===== config.mk =====
export PLATFORM = ihp-sg13g2
export DESIGN_NAME = sonic_vc_packet_arbiter
export DESIGN_NICKNAME = d
export VERILOG_FILES = /design/src/rtl/sonic_vc_packet_arbiter.sv
export SDC_FILE = /design/constraint.sdc
export NUM_CORES = 1
export LEC_CHECK = 0
export ABC_AREA = 1
export CAP_MARGIN = 15
export CORE_MARGIN = 20
export CORE_UTILIZATION = 60
export DETAILED_ROUTE_END_ITERATION = 7
export DONT_BUFFER_PORTS = 1
export GPL_ROUTABILITY_DRIVEN = 0
export GPL_TIMING_DRIVEN = 0
export PLACE_DENSITY = 0.82
export SLEW_MARGIN = 0
export SYNTH_ARGS = -nofsm -noshare
export SYNTH_HDL_FRONTEND = slang
export SYNTH_SLANG_ARGS = --single-unit
export TNS_END_PERCENT = 20

===== constraint.sdc =====
create_clock -name clk -period 3 [get_ports clk]
set_clock_uncertainty 0.2 [all_clocks]
set_input_delay 0.45 -clock clk [delete_from_list [all_inputs] [get_ports clk]]
set_output_delay 0.45 -clock clk [all_outputs]
set_load 0.01 [all_outputs]

===== src/rtl/sonic_vc_packet_arbiter.sv =====
// rtl/sonic_vc_packet_arbiter.sv - two-channel packet-granular round-robin stream arbiter
//
// Merges two packet streams (virtual channels 0 and 1) onto one registered output
// stream. A packet is never interleaved with the other channel. Each output beat is
// tagged with its source channel.
//
// Ports:
//   clk, reset              clock, synchronous active-high reset
//   in0_* / in1_*           per-channel input streams (valid/ready/data/sop/eop/empty)
//   out_*                   merged output stream plus out_channel source tag
//   pkt_count0/1            EOP beats accepted per channel (only with SONIC_VC_ARB_PKT_COUNT_EN)
//   pkt_count_clear         zeroes both packet counters (only with SONIC_VC_ARB_PKT_COUNT_EN)
//
// Optional feature macro: SONIC_VC_ARB_PKT_COUNT_EN

module sonic_vc_packet_arbiter #(
    parameter int DATA_WIDTH  = 128,
    parameter int EMPTY_WIDTH = 2
) (
    input  logic                   clk,
    input  logic                   reset,

    input  logic                   in0_valid,
    output logic                   in0_ready,
    input  logic [DATA_WIDTH-1:0]  in0_data,
    input  logic                   in0_startofpacket,
    input  logic                   in0_endofpacket,
    input  logic [EMPTY_WIDTH-1:0] in0_empty,

    input  logic                   in1_valid,
    output logic                   in1_ready,
    input  logic [DATA_WIDTH-1:0]  in1_data,
    input  logic                   in1_startofpacket,
    input  logic                   in1_endofpacket,
    input  logic [EMPTY_WIDTH-1:0] in1_empty,

`ifdef SONIC_VC_ARB_PKT_COUNT_EN
    input  logic                   pkt_count_clear,
    output logic [31:0]            pkt_count0,
    output logic [31:0]            pkt_count1,
`endif

    output logic                   out_valid,
    input  logic                   out_ready,
    output logic                   out_channel,
    output logic [DATA_WIDTH-1:0]  out_data,
    output logic                   out_startofpacket,
    output logic                   out_endofpacket,
    output logic [EMPTY_WIDTH-1:0] out_empty
);

    typedef enum logic [1:0] {
        ST_IDLE  = 2'd0,
        ST_BUSY0 = 2'd1,
        ST_BUSY1 = 2'd2
    } state_t;

    state_t                 state_q, state_d;
    logic                   last_grant_q, last_grant_d;

    logic                   out_valid_q;
    logic                   out_channel_q;
    logic [DATA_WIDTH-1:0]  out_data_q;
    logic                   out_sop_q;
    logic                   out_eop_q;
    logic [EMPTY_WIDTH-1:0] out_empty_q;

    logic                   pipe_ready;
    logic                   acc0;
    logic                   acc1;

    // The output slice can take a beat when it is empty or being drained this cycle.
    assign pipe_ready = out_ready || !out_valid_q;

    assign acc0 = in0_valid && in0_ready;
    assign acc1 = in1_valid && in1_ready;

    // Ready / next-state. In IDLE a channel's ready is derived from the other channel's
    // valid and the pointer only, never from its own valid, so the two readies are only
    // both high when at most one side is valid and the accepts stay mutually exclusive.
    always_comb begin
        state_d      = state_q;
        last_grant_d = last_grant_q;
        in0_ready    = 1'b0;
        in1_ready    = 1'b0;

        case (state_q)
            ST_IDLE: begin
                in0_ready = pipe_ready && (!in1_valid || last_grant_q);
                in1_ready = pipe_ready && (!in0_valid || !last_grant_q);
            end
            ST_BUSY0: in0_ready = pipe_ready;
            ST_BUSY1: in1_ready = pipe_ready;
            default: ;
        endcase

        case (state_q)
            ST_IDLE: begin
                if (acc0) begin
                    last_grant_d = 1'b0;
                    if (!in0_endofpacket) begin
                        state_d = ST_BUSY0;
                    end
                end else if (acc1) begin
                    last_grant_d = 1'b1;
                    if (!in1_endofpacket) begin
                        state_d = ST_BUSY1;
                    end
                end
            end
            ST_BUSY0: begin
                if (acc0 && in0_endofpacket) begin
                    state_d = ST_IDLE;
                end
            end
            ST_BUSY1: begin
                if (acc1 && in1_endofpacket) begin
                    state_d = ST_IDLE;
                end
            end
            default: state_d = ST_IDLE;
        endcase
    end

    always_ff @(posedge clk) begin
        if (reset) begin
            state_q      <= ST_IDLE;
            last_grant_q <= 1'b1;
        end else begin
            state_q      <= state_d;
            last_grant_q <= last_grant_d;
        end
    end

    // Output register slice; payload is held while stalled.
    always_ff @(posedge clk) begin
        if (reset) begin
            out_valid_q   <= 1'b0;
            out_channel_q <= 1'b0;
            out_data_q    <= '0;
            out_sop_q     <= 1'b0;
            out_eop_q     <= 1'b0;
            out_empty_q   <= '0;
        end else if (acc0 || acc1) begin
            out_valid_q   <= 1'b1;
            out_channel_q <= acc1;
            out_data_q    <= acc1 ? in1_data          : in0_data;
            out_sop_q     <= acc1 ? in1_startofpacket : in0_startofpacket;
            out_eop_q     <= acc1 ? in1_endofpacket   : in0_endofpacket;
            out_empty_q   <= acc1 ? in1_empty         : in0_empty;
        end else if (out_ready) begin
            out_valid_q   <= 1'b0;
        end
    end

    assign out_valid         = out_valid_q;
    assign out_channel       = out_channel_q;
    assign out_data          = out_data_q;
    assign out_startofpacket = out_sop_q;
    assign out_endofpacket   = out_eop_q;
    assign out_empty         = out_empty_q;

`ifdef SONIC_VC_ARB_PKT_COUNT_EN
    logic [31:0] pkt_count0_q;
    logic [31:0] pkt_count1_q;

    // Clear wins over a same-cycle increment; counters wrap naturally.
    always_ff @(posedge clk) begin
        if (reset || pkt_count_clear) begin
            pkt_count0_q <= '0;
            pkt_count1_q <= '0;
        end else begin
            if (acc0 && in0_endofpacket) begin
                pkt_count0_q <= pkt_count0_q + 32'd1;
            end
            if (acc1 && in1_endofpacket) begin
                pkt_count1_q <= pkt_count1_q + 32'd1;
            end
        end
    end

    assign pkt_count0 = pkt_count0_q;
    assign pkt_count1 = pkt_count1_q;
`endif

endmodule


* Yosys cells after proc, flatten, opt, wreduce, memory -nomap -nowiden
Index checks and enable logic that the tools add are counted.
** Word-level totals
- RAM bits :: 0
- Bits of input ports :: 269
- Memories kept :: 0
- Latch bits :: 0
- Register bits :: 137
- Logic and storage cells :: 51
- Output and inout bits :: 136
- ROM bits :: 0
** Operators by class
- Eq/ne operators :: 7
- Shift operators :: 0
- Divide/modulo/power cells :: 0
- Magnitude comparators :: 0
- Add/subtract/negate cells :: 0
- Muxes and demuxes :: 17
- Reduce and logical (&&, ||, !) cells :: 19
- Bitwise operators :: 0
- Multipliers :: 0
** Operators with widths (number)
- 128-bit two-way mux :: 1
- 2-bit two-way mux :: 7
- 3-bit inequality test (second input constant) :: 3
- 1-bit logical AND :: 6
- 1-bit two-way mux :: 6
- 2-bit one-hot mux with 3 select lines :: 1
- 5-bit AND reduction :: 1
- 1-bit logical NOT :: 4
- 1-bit logical OR :: 4
- 2-bit inequality test (second input constant) :: 2
- 1-bit one-hot mux with 2 select lines :: 2
- 2-bit nonzero test :: 2
- 2-bit by 1-bit == test with 1-bit output (second input constant) :: 1
- 2-bit == test (second input constant) :: 1
- 2-bit logical NOT :: 1
- 2-bit AND reduction :: 1

* Depth between registers and ports, before layout
Gate-level depths: netlist (run 1).
- Depth in word-level cells :: 8
- Depth in mapped cells :: 10
- Mapped depth without buffers :: 9

* Worst setup path after synthesis (run 1)
No wires, ideal clock.
- Path type :: in2reg
- From :: input port out_ready
- To :: register out_data_q[63] (netlist: out_data[63])
- Arrival time :: 1178 ps
- Setup slack :: 1489 ps
- Buffers on the path :: 4
- Required time :: 2668 ps
- Cell stages on the path :: 10
- Path through :: inv_2 a21oi_2 nand3_1 buf_8 and2_1 buf_8 buf_16 buf_16 nand2_2 a21oi_2
** Between the ends
- Cells in the longest elaborated chain, start to end :: 5
- Elaborated cells on any way between the ends :: 9
- Classes of those cells :: mux: 3; reduce/logical: 6
** RTL lines
- start: declaration :: line 44 : input logic out_ready,
- 1-bit logical OR * :: line 73 : assign pipe_ready = out_ready || !out_valid_q;
- 1-bit logical AND, on equally long branches :: line 90, 89
- 1-bit one-hot mux with 2 select lines :: line 87 : case (state_q)
- 1-bit logical AND, on equally long branches :: line 76, 75
- 128-bit two-way mux or 1-bit logical OR (tied branches) :: line 147, 144
- end signal: assignment :: line 147 : out_data_q <= acc1 ? in1_data : in0_data;
- end: declaration :: line 63 : logic [DATA_WIDTH-1:0] out_data_q;
Mark *: on every way between the ends. The rest lies on a longest branch, timed or not.
A chain may end at the register's enable or synchronous reset.

* Final worst setup path (run 1)
- From :: register out_valid_q (netlist: out_valid)
- To :: register out_data_q[26] (netlist: out_data[26])
** Between the ends
- Cells in the longest elaborated chain, start to end :: 6
- Elaborated cells on any way between the ends :: 10
- Classes of those cells :: mux: 3; reduce/logical: 7
** RTL lines
- start: declaration :: line 61 : logic out_valid_q;
- start signal: assignment :: line 138 : out_valid_q <= 1'b0;
- start signal: assignment :: line 145 : out_valid_q <= 1'b1;
- start signal: assignment :: line 152 : out_valid_q <= 1'b0;
- 1-bit logical NOT * :: line 73
- 1-bit logical OR * :: line 73
- 1-bit logical AND, on equally long branches :: line 90, 89
- 1-bit one-hot mux with 2 select lines :: line 87
- 1-bit logical AND, on equally long branches :: line 76, 75
- 128-bit two-way mux or 1-bit logical OR (tied branches) :: line 147, 144
Marks and branches as above.

==> results of run 1 <==
[power breakdown]
group | total (uW) | internal, uW | switching, uW
Clock | 2250 | 1590 | 663
Sequential | 2980 | 2780 | 200
Combinational | 866 | 351 | 515
Total | 6100 | 4720 | 1380
[how the worst min path moves through the flow]
stage,cells after the start,end,start
4_1_cts,2,state_q[0],in0_valid
3_5_place_dp,2,out_data[9],out_data[9]
6_report,2,out_endofpacket,in0_valid
3_3_place_gp,2,out_data[12],out_data[12]
5_1_grt,2,state_q[0],in0_valid
2_1_floorplan,2,out_channel,out_channel
[worst max-delay path: cells and delay by family, from the launching register on]
kind	cells	cell delay (ns)
compound gates	2	0.19
buf+inv	7	1.38
simple gates	3	0.30
flops	1	0.27
[cells by family (layout without fill, tap and decap cells)]
family | count (synthesis) | after routing | share of synthesized area [%]
AO/OA/AOI/OAI | 403 | 403 | 28.79
AND/OR/NAND/NOR | 158 | 158 | 10.21
buffers and inverters | 214 | 345 | 13.25
other | 1 | 137 | 0.05157
flip-flops | 137 | 137 | 47.69
[registers in the layout (all words and copies together) (netlist names)]
signal,cells
out_empty,2
out_endofpacket,1
out_data,128
out_channel,1
state_q,2
out_valid,1
out_startofpacket,1
last_grant_q,1
[per-stage QoR]
stage	util [%]	worst slack [ns]	cells	total power, uW	hold WS (ns)
2_1_floorplan	-	1.489	1049	3562	0.1052
3_3_place_gp	66.92	1.306	1049	3764	0.1298
3_5_place_dp	69.28	0.3105	1122	3849	0.1380
4_1_cts	76.18	0.4592	1180	6104	0.01022
5_1_grt	76.18	0.3055	1180	6316	0.02084
6_report	76.18	0.4987	1180	6096	0.02644
[cells in the mapped netlist]
cell        n  share of area, %
a21oi_2    72               7.4
and2_1      3              0.19
nand2_2    71               5.5
buf_1      21               1.1
nand3_1     3              0.19
a22oi_1     2              0.15
nand2_1    72               3.7
buf_16      8               2.6
a21oi_1    67               4.3
nor3_1      1             0.064
buf_8       7               1.2
dfrbpq_1  137                48
tiehi       1             0.052
nor2_1      2              0.10
o21ai_1   262                17
nand4_1     4              0.31
inv_1     137               5.3
buf_2      26               1.7
inv_2       2              0.10
buf_4      13               1.3
nand2b_1    1             0.064
nor2_2      1             0.077
[per-layer routing]
layer	part of all wire, %	wire, um
Metal3	46	17540
Metal5	0.018	7
Metal2	49	18830
Metal4	4.8	1839
[layout make-up]
cell class	instances	area (sq um)	share of cell area (%)
Timing Repair Buffer	73	529.8	3.091
Clock buffer	49	1504	8.774
Multi-Input combinational cell	561	5489	32.02
Inverter	139	760.2	4.435
Sequential cell	137	6711	39.15
Buffer	75	1105	6.446
Clock inverter	9	48.99	0.2858
Tie cell	137	994.3	5.800
==> impl_metrics.env, run 1 <==
export IMPL_numClockSinks=137
export IMPL_postCtsHoldBufs=0
export IMPL_r2r_start="out_valid"
export IMPL_path_clk_slew_ns=0.03
export IMPL_mostFrequentLayoutCells="o21ai_1, inv_1, dfrbpq_1, tiehi, buf_1"
export IMPL_synthCells=913
export IMPL_grt_use_metal4_pct=0.1567
export IMPL_outcome="finished, violations left"
export IMPL_grt_busiest_layer="Metal2"
export IMPL_root_buffer="buf_8"
export IMPL_violations="max-fanout violations"
export IMPL_clock_latency_ns=0.37
export IMPL_final_common_cell="o21ai_1"
export IMPL_slowest_delay_ns=0.44
export IMPL_post_drt_via_cell_ratio=6.019
export IMPL_cts_setup_buffers=0
export IMPL_crit_fanout=8
export IMPL_nFillCells=1001
export IMPL_grt_pass1_vias=6897
export IMPL_reg2reg_depth=12
export IMPL_max_freq_ghz=0.3998
export IMPL_yosys_register_bits=137
export IMPL_tapCellCount=0
export IMPL_io_pins=405
export IMPL_drv_fanout=1
export IMPL_cp_required_ns=3.03
export IMPL_cp_slowest_cell="buf_1"
export IMPL_dp_hpwl_um=31510
export IMPL_setup_tns_ns=0
export IMPL_cts_buffer_depth=3
export IMPL_ant_nets=0
export IMPL_grt_util_metal3_pct=21.23
export IMPL_area_delta_synth_final_pct=21.82
export IMPL_critPathLaunchType="flop"
export IMPL_max_cap_violations=0
export IMPL_grt_max_degree=17
export IMPL_synth_area_sq_um=14070
export IMPL_r2r_end="out_data[26]"
export IMPL_grt_ovfl_total=0
export IMPL_diodes=0
export IMPL_p_leak_uw=0.4556
export IMPL_end_kind="flop"
export IMPL_antenna_found_initial=0
export IMPL_numCtsBuffers=49
export IMPL_die_w_um=193.1
export IMPL_vdd_drop_max_uv=7387
export IMPL_wire_per_inst_um=32.39
export IMPL_cts_resized=0
export IMPL_drt_pass1_iterations=5
export IMPL_worst_slew_pin_slew_ns=0.5734
export IMPL_crit_type="flop to flop"
export IMPL_core_area_sq_um=22500
export IMPL_drt_iter0_drc=485
export IMPL_period_share_pct=83.38
export IMPL_p_per_area_nw_per_um2=355.6
export IMPL_hold_viol=0
export IMPL_path_cells="a21oi_2, nand3_1, buf_4, buf_1, and2_1, buf_8, buf_16, buf_1, buf_16, buf_1, nand2_2, a21oi_2"
export IMPL_start_util_pct=62.54
export IMPL_die_area_sq_um=37310
export IMPL_crit_start="out_valid"
export IMPL_grt_pass1_wl_um=54090
export IMPL_vias=7103
export IMPL_drt_drc_violations_left=0
export IMPL_cts_tree="built"
export IMPL_die_y_um=193.1
export IMPL_synth_distinct_cells=22
export IMPL_cp_data_arrival_time_ns=2.53
export IMPL_rsz0062_at_grt="false"
export IMPL_rrSetupSlack_ns=0.50
export IMPL_dpl_instance_area_sq_um=15590
export IMPL_ys_seq_area_share_pct=47.69
export IMPL_grt_usage_pct=13.29
export IMPL_relSlewSlack_pct=77.13
export IMPL_finalCriticalPeriod_ns=2.501
export IMPL_min_path_type="input port to flop"
export IMPL_setup_violations=0
export IMPL_layout_drive_gt1_share_pct=21.10
export IMPL_crit_top_cell="buf_1"
export IMPL_yosysWarnings=1
export IMPL_rows=39
export IMPL_port_buffers=0
export IMPL_grt_use_metal2_pct=33.08
export IMPL_nNetsFinal=1442
export IMPL_maxSlewViolCount=0
export IMPL_endpoint="out_data[26]"
export IMPL_syn_area_per_cell_sq_um=15.41
export IMPL_fin_area_sq_um=17140
export IMPL_drt_wl_total_um=38220
export IMPL_cts_max_level=5
Power figures use the tool's default switching activity.
==> run 2, diff against run 1 <==
==> constraint.sdc (replaced) <==
create_clock -name clk -period 2.55 [get_ports clk]
set_clock_uncertainty 0.2 [all_clocks]
set_input_delay 0.3825 -clock clk [delete_from_list [all_inputs] [get_ports clk]]
set_output_delay 0.3825 -clock clk [all_outputs]
set_load 0.01 [all_outputs]
==> impl_metrics.env, run 2 (synthesized netlist as in run 1, its figures left out) <==
export IMPL_outcome="finished, violations left"
export IMPL_violations="max-fanout violations"
export IMPL_p_leak_uw=0.4154
export IMPL_rows=39
export IMPL_crit_fanout=8
export IMPL_grt_ovfl_total=0
export IMPL_setup_violations=0
export IMPL_dpl_instance_area_sq_um=15590
export IMPL_wire_per_inst_um=34.03
export IMPL_largest_register_ffs=128
export IMPL_vias=8042
export IMPL_crit_type="flop to flop"
export IMPL_finish_utilization_pct=83.45
export IMPL_port_buffers=0
export IMPL_root_buffer="buf_8"
export IMPL_die_area_sq_um=37310
export IMPL_p_per_area_nw_per_um2=390.1
export IMPL_start_util_pct=62.54
export IMPL_nNetsFinal=1542
export IMPL_grt_max_degree=17
export IMPL_grt_pass1_wl_um=61760
export IMPL_relSlewSlack_pct=85.96
export IMPL_drt_pass1_iterations=5
export IMPL_fin_area_sq_um=18780
export IMPL_cp_required_ns=2.58
export IMPL_drt_drc_violations_left=0
export IMPL_dp_hpwl_um=31510
export IMPL_max_cap_violations=0
export IMPL_drt_iter0_drc=720
export IMPL_hold_start="in1_data[93]"
export IMPL_die_w_um=193.1
export IMPL_core_area_sq_um=22500
export IMPL_min_path_type="input port to flop"
export IMPL_area_delta_synth_final_pct=33.43
export IMPL_numCtsBuffers=49
export IMPL_ant_nets=0
export IMPL_die_y_um=193.1
export IMPL_drt_wl_total_um=43560
export IMPL_period_share_pct=89.12
export IMPL_mostFrequentLayoutCells="o21ai_1, inv_1, dfrbpq_1, tiehi, dlygate4sd3_1"
export IMPL_cts_max_level=5
export IMPL_drv_fanout=1
export IMPL_final_common_cell="o21ai_1"
export IMPL_grt_pass1_vias=7805
export IMPL_r2r_start="out_valid"
export IMPL_critPathLaunchType="flop"
export IMPL_crit_start="out_valid"
export IMPL_hold_viol=0
export IMPL_io_pins=405
export IMPL_tapCellCount=0
export IMPL_antenna_found_initial=0
export IMPL_diodes=0
export IMPL_vdd_drop_max_uv=3106
export IMPL_rsz0062_at_grt="false"
export IMPL_end_kind="flop"
export IMPL_clock_latency_ns=0.36
export IMPL_cts_buffer_depth=3
export IMPL_maxSlewViolCount=0
export IMPL_layout_drive_gt1_share_pct=19.53
export IMPL_numClockSinks=137
export IMPL_cts_tree="built"
export IMPL_cp_data_arrival_time_ns=2.31
export IMPL_finalPower_uw=7325
export IMPL_worst_slew_pin_slew_ns=0.3519
export IMPL_path_clk_slew_ns=0.03
export IMPL_setup_tns_ns=0
export IMPL_post_drt_via_cell_ratio=6.283
export IMPL_max_freq_ghz=0.4400
export IMPL_finalCriticalPeriod_ns=2.273
export IMPL_grt_usage_pct=15.15
==> run 2: cell count changes in the layout (fill, tap and decap cells not counted), sizes merged <==
cell,delta
dlygate4sd3,+100
==> run 2: power by group <==
part | internal, uW | switching [uW] | total [uW]
registers | 3270 | 241 | 3510
logic | 494 | 665 | 1160
clock network | 1870 | 787 | 2650
==> run 2: metrics by stage <==
stage          worst slack [ns]  hold slack [ns]  instances
2_1_floorplan             1.107           0.1052       1049
3_3_place_gp             0.9232           0.1298       1049
3_5_place_dp           -0.07198           0.1380       1122
4_1_cts                0.009200        0.0001245       1277
5_1_grt                  0.1219        0.0003142       1280
6_report                 0.2775          0.01836       1280
==> run 2: final cells by class <==
class	count	area (sq um)
plain buffers	75	1105
tie cells	137	994.3
clock buffers	49	1504
flip-flops and latches	137	6711
fillers	767	3725
clock inverters	9	48.99
inverters	139	760.2
multi-input cells	561	5489
repair buffers	173	2165
==> run 2: worst paths after layout <==
kind | end | slack, ns | cells past startpoint
worst max-delay path | out_data[31] | 0.28 | 12
worst min-delay path | out_data[93] | 0.02 | 2
worst max register to register | out_data[31] | 0.28 | 12
worst min register to register | out_data[52] | 0.14 | 2
==> run 2: timing repair <==
action	4_1_cts	5_1_grt
hold buffers	97	3
setup buffers	0	0
setup endpoints to repair	0	48
hold endpoints to repair	94	3
resized for setup	0	1
==> run 2: layer usage <==
layer | wire, um | GRT usage, % | up-vias | share of wire, %
Metal1 | - | - | 3713 | -
Metal2 | 21240 | 38.79 | 3752 | 49
Metal3 | 18580 | 22.48 | 560 | 43
Metal4 | 3608 | 1.254 | 17 | 8.3
Metal5 | 134 | 0.05705 | - | 0.31
==> run 2: worst max-delay path, stage by stage, from the launching register on <==
cell and delay (ns):
dfrbpq_1 0.27, a21oi_2 0.12, nand3_1 0.05, buf_4 0.10, buf_1 0.22, and2_1 0.16, buf_8 0.10, buf_16 0.08
buf_2 0.26, buf_16 0.15, buf_1 0.24, nand2_2 0.10, a21oi_2 0.09
==> run 3, diff against run 2 <==
--- a/config.mk
+++ b/config.mk
@@ -14,6 +14,7 @@
 export GPL_ROUTABILITY_DRIVEN = 0
 export GPL_TIMING_DRIVEN = 0
 export PLACE_DENSITY = 0.82
+export RECOVER_POWER = 50
 export SLEW_MARGIN = 0
 export SYNTH_ARGS = -nofsm -noshare
 export SYNTH_HDL_FRONTEND = slang
==> impl_metrics.env, run 3 (synthesized netlist as in run 1, its figures left out) <==
export IMPL_cp_required_ns=2.58
export IMPL_p_leak_uw=0.4151
export IMPL_die_y_um=193.1
export IMPL_fin_area_sq_um=18770
export IMPL_cts_tree="built"
export IMPL_finalPower_uw=7327
export IMPL_relSlewSlack_pct=86.32
export IMPL_grt_pass1_wl_um=61760
export IMPL_vias=8055
export IMPL_die_w_um=193.1
export IMPL_dp_hpwl_um=31510
export IMPL_largest_register_ffs=128
export IMPL_drt_wl_total_um=43610
export IMPL_cp_data_arrival_time_ns=2.33
export IMPL_end_kind="flop"
export IMPL_max_cap_violations=0
export IMPL_hold_viol=0
export IMPL_grt_usage_pct=15.15
export IMPL_hold_start="in1_data[93]"
export IMPL_port_buffers=0
export IMPL_outcome="finished, violations left"
export IMPL_drt_iter0_drc=746
export IMPL_maxSlewViolCount=0
export IMPL_numCtsBuffers=49
export IMPL_cts_buffer_depth=3
export IMPL_vdd_drop_max_uv=3100
export IMPL_max_freq_ghz=0.4351
export IMPL_drv_fanout=1
export IMPL_start_util_pct=62.54
export IMPL_p_per_area_nw_per_um2=390.4
export IMPL_min_path_type="input port to flop"
export IMPL_tapCellCount=0
export IMPL_cts_max_level=5
export IMPL_dpl_instance_area_sq_um=15590
export IMPL_grt_max_degree=17
export IMPL_final_common_cell="o21ai_1"
export IMPL_area_delta_synth_final_pct=33.35
export IMPL_post_drt_via_cell_ratio=6.293
export IMPL_holdWs_ns=0.01544
export IMPL_holdPathStages=2
export IMPL_diodes=0
export IMPL_critPathLaunchType="flop"
export IMPL_worst_slew_pin_slew_ns=0.3431
export IMPL_grt_pass1_vias=7805
export IMPL_holdPathEnd="out_data[93]"
export IMPL_setup_violations=0
export IMPL_period_share_pct=90.12
export IMPL_die_area_sq_um=37310
export IMPL_drt_pass1_iterations=5
export IMPL_antenna_found_initial=0
export IMPL_rsz0062_at_grt="false"
export IMPL_numClockSinks=137
export IMPL_drt_drc_violations_left=0
export IMPL_core_area_sq_um=22500
export IMPL_crit_type="flop to flop"
export IMPL_r2r_start="out_valid"
export IMPL_reg2reg_depth=12
export IMPL_place_ws_ns=-0.07198
export IMPL_io_pins=405
export IMPL_violations="max-fanout violations"
export IMPL_r2r_end="out_data[26]"
export IMPL_grt_ovfl_total=0
export IMPL_ant_nets=0
export IMPL_crit_fanout=8
export IMPL_mostFrequentLayoutCells="o21ai_1, inv_1, dfrbpq_1, tiehi, dlygate4sd3_1"
export IMPL_path_clk_slew_ns=0.02
export IMPL_layout_drive_gt1_share_pct=19.38
export IMPL_wire_per_inst_um=34.07
export IMPL_fin_ws_ns=0.2519
export IMPL_clock_latency_ns=0.37
export IMPL_finish_utilization_pct=83.40
export IMPL_rrSetupSlack_ns=0.25
export IMPL_rows=39
export IMPL_nNetsFinal=1542
export IMPL_finalCriticalPeriod_ns=2.298
export IMPL_root_buffer="buf_8"
-- run 3: cell types whose count changed in the layout (fill, tap and decap cells not counted) --
cell / previous run / this run
a21oi_1: 67 / 69
a21oi_2: 72 / 70
-- run 3: worst max-delay path: stages, from the launching register on --
cell      delay, ns
dfrbpq_1       0.26
a21oi_1        0.14
nand3_1        0.06
buf_4          0.10
buf_1          0.23
and2_1         0.17
buf_8          0.10
buf_16         0.08
buf_2          0.26
buf_16         0.15
buf_1          0.24
nand2_2        0.09
a21oi_2        0.09
-- run 3: area by class of cell --
class,instances,area [sq um]
clock buffers,49,1504
inverters,139,760.2
plain buffers,75,1105
clock inverters,9,48.99
multi-input cells,561,5478
repair buffers,173,2165
tie cells,137,994.3
flip-flops and latches,137,6711
fillers,771,3736
-- run 3: stage by stage --
stage | TNS (ns) | cells
floorplan | 0 | 1049
global placement | 0 | 1049
detailed placement | -2.369 | 1122
CTS | 0 | 1277
global route | 0 | 1280
finish | 0 | 1280
-- run 3: where the power goes --
group | total [uW] | internal, uW | switching [uW]
clock network | 2660 | 1870 | 791
logic | 1160 | 493 | 664
registers | 3510 | 3270 | 241
total | 7330 | 5630 | 1700
-- run 3: timing repair --
action / in CTS / in global routing
setup buffers: 0 / 0
endpoints found under the hold margin: 94 / 3
hold buffers: 97 / 3
resized for setup: 0 / 1
setup endpoints to repair: 0 / 48
-- run 3: worst max path at each step --
stage,to,start,cells after the start
floorplan,out_data[63],out_ready,10
global placement,out_data[44],out_ready,9
detailed placement,out_data[26],out_ready,13
CTS,out_data[26],out_valid,12
global route,out_data[26],out_valid,12
finish,out_data[26],out_valid,12
-- run 3: routing by layer --
metal / vias up / routed length, um / part of all wire, % / GRT usage [%]
Metal1: 3717 / - / - / -
Metal2: 3758 / 21350 / 49 / 38.79
Metal3: 559 / 18640 / 43 / 22.48
Metal4: 21 / 3511 / 8.1 / 1.254
Metal5: - / 103 / 0.24 / 0.05705
